[config.mk]
export PLATFORM = asap7
export DESIGN_NAME = instr_fetch_ctrl_flat
export DESIGN_NICKNAME = d
export VERILOG_FILES = /design/src/rtl/instr_fetch_if.sv /design/src/rtl/instr_fetch_ctrl.sv /design/src/flat_wrapper.sv
export SDC_FILE = /design/constraint.sdc
export NUM_CORES = 1
export LEC_CHECK = 0
export BUFFER_PORTS_ARGS = -buffer_cell BUFx4_ASAP7_75t_R
export CORE_ASPECT_RATIO = 1.4
export CORE_UTILIZATION = 56
export CORNER = WC
export CTS_CLUSTER_SIZE = 10
export DETAILED_ROUTE_END_ITERATION = 10
export PLACE_DENSITY = 0.81
export REMOVE_ABC_BUFFERS = 1
export SETUP_SLACK_MARGIN = 5.0
export SYNTH_ARGS = -nofsm -noshare
export SYNTH_HDL_FRONTEND = slang
export SYNTH_SLANG_ARGS = --single-unit
[constraint.sdc]
# times in ps, capacitances in fF
create_clock -name clk -period 750 [get_ports clk]
set_clock_uncertainty 20 [all_clocks]
set_input_delay 150 -clock clk [delete_from_list [all_inputs] [get_ports clk]]
set_output_delay 150 -clock clk [all_outputs]
set_load 1 [all_outputs]
[src/rtl/instr_fetch_if.sv]
// rtl/instr_fetch_if.sv - memory-read, redirect/halt and decode-handshake bundle of the fetch controller
interface instr_fetch_if #(
  parameter int INSTR_WIDTH = 32,
  parameter int ADDR_WIDTH  = 10,
  parameter int DEPTH       = 2
);
  localparam int CW = $clog2(DEPTH) + 1;

  logic [ADDR_WIDTH-1:0]  mem_addr;
  logic                   mem_re;
  logic [INSTR_WIDTH-1:0] mem_instr;
  logic                   halt;
  logic                   redirect_valid;
  logic [ADDR_WIDTH-1:0]  redirect_pc;
  logic                   out_valid;
  logic                   out_ready;
  logic [INSTR_WIDTH-1:0] out_instr;
  logic [ADDR_WIDTH-1:0]  out_pc;
  logic [CW-1:0]          fifo_count;

  modport slave (
    output mem_addr, mem_re, out_valid, out_instr, out_pc, fifo_count,
    input  mem_instr, halt, redirect_valid, redirect_pc, out_ready
  );

  modport master (
    input  mem_addr, mem_re, out_valid, out_instr, out_pc, fifo_count,
    output mem_instr, halt, redirect_valid, redirect_pc, out_ready
  );
endinterface

[src/rtl/instr_fetch_ctrl.sv]
// rtl/instr_fetch_ctrl.sv - fetch PC sequencer feeding a small {instr, pc} FIFO toward decode
module instr_fetch_ctrl #(
  parameter int                    INSTR_WIDTH = 32,
  parameter int                    ADDR_WIDTH  = 10,
  parameter logic [ADDR_WIDTH-1:0] RESET_PC    = '0,
  parameter int                    DEPTH       = 2
) (
  input  logic        clk,
  input  logic        rst,
  instr_fetch_if.slave bus
);
  localparam int PW = $clog2(DEPTH);
  localparam int CW = PW + 1;
  localparam int EW = INSTR_WIDTH + ADDR_WIDTH;

  typedef enum logic {
    S_RUN  = 1'b0,
    S_HALT = 1'b1
  } state_t;

  state_t                r_state;
  state_t                w_state_nxt;
  logic [ADDR_WIDTH-1:0] r_pc;
  logic [EW-1:0]         r_fifo [DEPTH];
  logic [PW-1:0]         r_wptr;
  logic [PW-1:0]         r_rptr;
  logic [CW-1:0]         r_count;

  logic                  w_out_valid;
  logic                  w_pop;
  logic                  w_has_room;
  logic                  w_issue;
  logic [ADDR_WIDTH-1:0] w_redir_pc;
  logic [EW-1:0]         w_head;

  always_ff @(posedge clk or posedge rst) begin
    if (rst) begin
      r_state <= S_RUN;
    end else begin
      r_state <= w_state_nxt;
    end
  end

  // Leaving HALT is registered, so issue restarts one cycle after halt drops.
  always_comb begin
    w_state_nxt = r_state;
    w_out_valid = 1'b0;
    w_pop       = 1'b0;
    w_has_room  = 1'b0;
    w_issue     = 1'b0;
    case (r_state)
      S_RUN:   if (bus.halt)  w_state_nxt = S_HALT;
      S_HALT:  if (!bus.halt) w_state_nxt = S_RUN;
      default: w_state_nxt = S_RUN;
    endcase
    w_out_valid = (r_count != '0) && !bus.redirect_valid;
    w_pop       = w_out_valid && bus.out_ready;
    w_has_room  = (r_count < CW'(DEPTH)) || w_pop;
    w_issue     = (r_state == S_RUN) && !bus.halt && !bus.redirect_valid && w_has_room && !rst;
  end

  assign w_redir_pc = bus.redirect_pc & ~ADDR_WIDTH'(3);
  assign w_head     = r_fifo[r_rptr];

  assign bus.mem_addr   = r_pc;
  assign bus.mem_re     = w_issue;
  assign bus.out_valid  = w_out_valid;
  assign bus.out_instr  = w_head[EW-1:ADDR_WIDTH];
  assign bus.out_pc     = w_head[ADDR_WIDTH-1:0];
  assign bus.fifo_count = r_count;

  always_ff @(posedge clk or posedge rst) begin
    if (rst) begin
      r_pc    <= RESET_PC;
      r_wptr  <= '0;
      r_rptr  <= '0;
      r_count <= '0;
      for (int i = 0; i < DEPTH; i++) begin
        r_fifo[i] <= '0;
      end
    end else if (bus.redirect_valid) begin
      r_pc    <= w_redir_pc;
      r_wptr  <= '0;
      r_rptr  <= '0;
      r_count <= '0;
    end else begin
      if (w_issue) begin
        r_fifo[r_wptr] <= {bus.mem_instr, r_pc};
        r_wptr         <= r_wptr + PW'(1);
        r_pc           <= r_pc + ADDR_WIDTH'(4);
      end
      if (w_pop) begin
        r_rptr <= r_rptr + PW'(1);
      end
      if (w_issue && !w_pop) begin
        r_count <= r_count + CW'(1);
      end else if (!w_issue && w_pop) begin
        r_count <= r_count - CW'(1);
      end
    end
  end
endmodule

[src/flat_wrapper.sv]
// flat-port wrapper written by rule: the top's interface ports become plain ports
module instr_fetch_ctrl_flat 
#(
  parameter int                    INSTR_WIDTH = 32,
  parameter int                    ADDR_WIDTH  = 10,
  parameter logic [ADDR_WIDTH-1:0] RESET_PC    = '0,
  parameter int                    DEPTH       = 2
)
  (clk, rst, bus_mem_addr, bus_mem_re, bus_out_valid, bus_out_instr, bus_out_pc, bus_fifo_count, bus_mem_instr, bus_halt, bus_redirect_valid, bus_redirect_pc, bus_out_ready);
  instr_fetch_if #(.INSTR_WIDTH(INSTR_WIDTH), .ADDR_WIDTH(ADDR_WIDTH), .DEPTH(DEPTH)) bus_i ();
  input  logic clk;
  input  logic rst;
  output wire logic [$bits(bus_i.mem_addr)-1:0] bus_mem_addr;
  output wire logic [$bits(bus_i.mem_re)-1:0] bus_mem_re;
  output wire logic [$bits(bus_i.out_valid)-1:0] bus_out_valid;
  output wire logic [$bits(bus_i.out_instr)-1:0] bus_out_instr;
  output wire logic [$bits(bus_i.out_pc)-1:0] bus_out_pc;
  output wire logic [$bits(bus_i.fifo_count)-1:0] bus_fifo_count;
  input wire logic [$bits(bus_i.mem_instr)-1:0] bus_mem_instr;
  input wire logic [$bits(bus_i.halt)-1:0] bus_halt;
  input wire logic [$bits(bus_i.redirect_valid)-1:0] bus_redirect_valid;
  input wire logic [$bits(bus_i.redirect_pc)-1:0] bus_redirect_pc;
  input wire logic [$bits(bus_i.out_ready)-1:0] bus_out_ready;
  assign bus_mem_addr = bus_i.mem_addr;
  assign bus_mem_re = bus_i.mem_re;
  assign bus_out_valid = bus_i.out_valid;
  assign bus_out_instr = bus_i.out_instr;
  assign bus_out_pc = bus_i.out_pc;
  assign bus_fifo_count = bus_i.fifo_count;
  assign bus_i.mem_instr = bus_mem_instr;
  assign bus_i.halt = bus_halt;
  assign bus_i.redirect_valid = bus_redirect_valid;
  assign bus_i.redirect_pc = bus_redirect_pc;
  assign bus_i.out_ready = bus_out_ready;
  instr_fetch_ctrl #(.INSTR_WIDTH(INSTR_WIDTH), .ADDR_WIDTH(ADDR_WIDTH), .RESET_PC(RESET_PC), .DEPTH(DEPTH)) u_core (.clk(clk), .rst(rst), .bus(bus_i));
endmodule
==> out/qor.txt <==
Status: complete, no violations
DR vias/cell: 6.32
H-tree lvl count: 3
Final hold slack: 46.9 ps
Worst vdd ir: 1.24 mV
PortBufs: 96
First-pass DRT Iterations: 3
Post-synth top flop: DFFASRHQNx1
Die Span Y: 15.2 µm
First DRT Iteration DRCs: 136
Post-synth design cell area: 69.9 µm²
Postcts setup bufs: 0
GR Util All Layers: 0.0941
Gates resized, CTS repair: 0
Register area share after synthesis: 0.505
Data arrival, critical path: 448 ps
Sw Ratio: 0.287
Slowest CP cell: DFFASRHQNx1
Antenna Nets Post-Route: 0
Worst Setup SP: u_core.bus.fifo_count[1]
CTS tree: done
Die Wd: 11.4 µm
Overall Power: 302 µW
Setup_tns: 0 ps
Crit-path cells: NOR2x2 > OR4x2 > INVx4 > BUFx4
Pint: 215 µW
Power per standard cell area: 3530 nW/µm²
Clk slew on worst S/H paths: 41 ps
Launching element type of the critical path: flop
Hold WC Path Type: primary input to flop
Most common cell after layout, fill and taps aside: OA21x2
Number of global-route vias before repair: 4778
Top delay family on crit path: simple AND/OR/NAND/NOR gates
Fmax achieved: 1620 MHz
# diodes: 0
Final #Nets: 705
Total Die Area: 174 µm²
M4 WL: 123 µm
Most frequent cells in the layout: OA21x2 (122), BUFx4 (105), DFFASRHQNx1 (93), TIEHIx1 (93), NAND2x1 (86)
Synth unique cells: 30
Clock network power share: 0.218
Maximum Capacitance Violations: 0
Vias post-DR: 4795
Reg power frac: 0.448
Tcrit/Tclk final: 0.824
CP Buf/Inv Count: 2
Clock Tree Buf Depth: 2
WP data required: 580 ps
Mean Syn Cell Area: 0.144 µm²
Worst Path Class, Setup: flop to output port
Core Util, Final: 0.703
DR WL/cell: 1.73 µm
Slew Limit Headroom: 0.188
Fillers: 705
Crit. End Element: output port
WL M2: 444 µm
Synthesis-to-layout area growth: 22.5%
Worst reg2reg path startpoint: u_core.bus.fifo_count[1]
M3 WL: 678 µm
RSZ-0062 raised after global routing: no
Starting density of the core: 0.574
Psw: 86.8 µW
CP Max Fanout: 14
Core ar.: 122 µm²
Final Max Tran Viols: 0
Yosys top cell area share: 0.505
Max stage delay on crit path: 134 ps
CTS Hold Buffers Added: 0
I/O pins: 103
GP Congestion: 0.541
TritonCTS Buffers: 9
Post-DP HPWL: 881 µm
First-pass GRT wire length: 2160 µm
Total wire length: 1310 µm
Placed Cells: 743
Synth Instances: 485
Hold_sp: bus_halt
Yosys warns: 1
Worst skew pair latency: 94 ps
Drc violations: 0
Pleak: 842 nW
Non-filler instance count after layout: 759
Post-synth ARST share: 1.00
Minimum clock period: 618 ps
Share of layout cells above drive strength 1: 0.439
Synth area leader: DFFASRHQNx1
Total grt overflow: 0
Placement Rows: 48
Top cells by area, synth: DFFASRHQNx1 (50%), OA21x2 (18%), NAND2x1 (11%)
Final Hold Viols: 0
#FFs+latches synth: 93
# setup viols final: 0
Worst Tran Pin Value: 260 ps
Comb power frac: 0.334
CTS Sinks: 93
Clk root buf: BUFx4
Largest net degree at the start of global routing: 81
[flip-flops by register name (all words and copies together) (netlist names)]
register / count
u_core.bus.fifo_count: 2
u_core.r_wptr: 1
u_core.r_rptr: 1
u_core.r_fifo: 80
u_core.r_state: 1
u_core.bus.mem_addr: 8
[per-layer routing]
metal | part of all wire | vias up | track usage
M4 | 0.094 | 70 | 0.0217
M3 | 0.52 | 309 | 0.202
M5 | 0.051 | 0 | 0.0392
M6 | 0 | 0 | 0
M1 | - | 1802 | -
M7 | 0 | - | 0
M2 | 0.34 | 2614 | 0.197
[cell families after synthesis]
family	count (synthesis)	synth area share
compound gates	148	0.218
xor+xnor	1	0.00230
simple gates	149	0.191
other cells	2	0.00125
flops	93	0.505
buf+inv	92	0.0824
[path summary, 6_finish.rpt]
path | to | cells after the start | slack, ps
max | bus_mem_re | 4 | 132
min | u_core.r_state | 1 | 47
max reg2reg | u_core.r_fifo[8] | 5 | 244
min reg2reg | u_core.r_fifo[8] | 2 | 83
max in group asynchronous | u_core.r_fifo[41] | 3 | 429
min in group asynchronous | u_core.bus.fifo_count[0] | 2 | 107
[cell usage after synthesis, types with 3 or more instances]
| cell type | instances |
|---|---|
| AO21x1 | 16 |
| OA21x2 | 122 |
| OR5x1 | 3 |
| INVx1 | 57 |
| DFFASRHQNx1 | 93 |
| OR3x1 | 4 |
| OR2x2 | 41 |
| AO32x1 | 5 |
| NOR2x1 | 4 |
| NAND2x1 | 86 |
| BUFx12f | 3 |
| BUFx2 | 24 |
| BUFx3 | 6 |
[final cells by class]
type | count | area [µm²] | share of cell area
clock inverters | 2 | 0.190 | 0.00221
tie cells | 97 | 4.24 | 0.0496
clock buffers | 14 | 1.52 | 0.0177
repair buffers | 101 | 10.2 | 0.119
flip-flops and latches | 93 | 35.3 | 0.412
multi-input cells | 298 | 28.8 | 0.336
well taps | 96 | 2.80 | 0.0327
inverters | 58 | 2.62 | 0.0307
[power by group through the flow]
stage                     registers [mW]  clock network (mW)  logic [mW]
after global routing               0.137              0.0698       0.106
after detailed placement           0.138                   0       0.101
final                              0.136              0.0657       0.101
after floorplan                    0.138                   0      0.0682
after global placement             0.138                   0      0.0995
after CTS                          0.136              0.0664       0.102
[through the flow]
| stage | worst slack (ps) | cell area (µm²) |
|---|---|---|
| final | 132 | 85.6 |
| after global routing | 114 | 85.6 |
| after CTS | 132 | 85.6 |
| after detailed placement | 173 | 83.9 |
| after global placement | 176 | 83.9 |
| after floorplan | -32.6 | 70.8 |
Power figures use the tool's default switching activity.
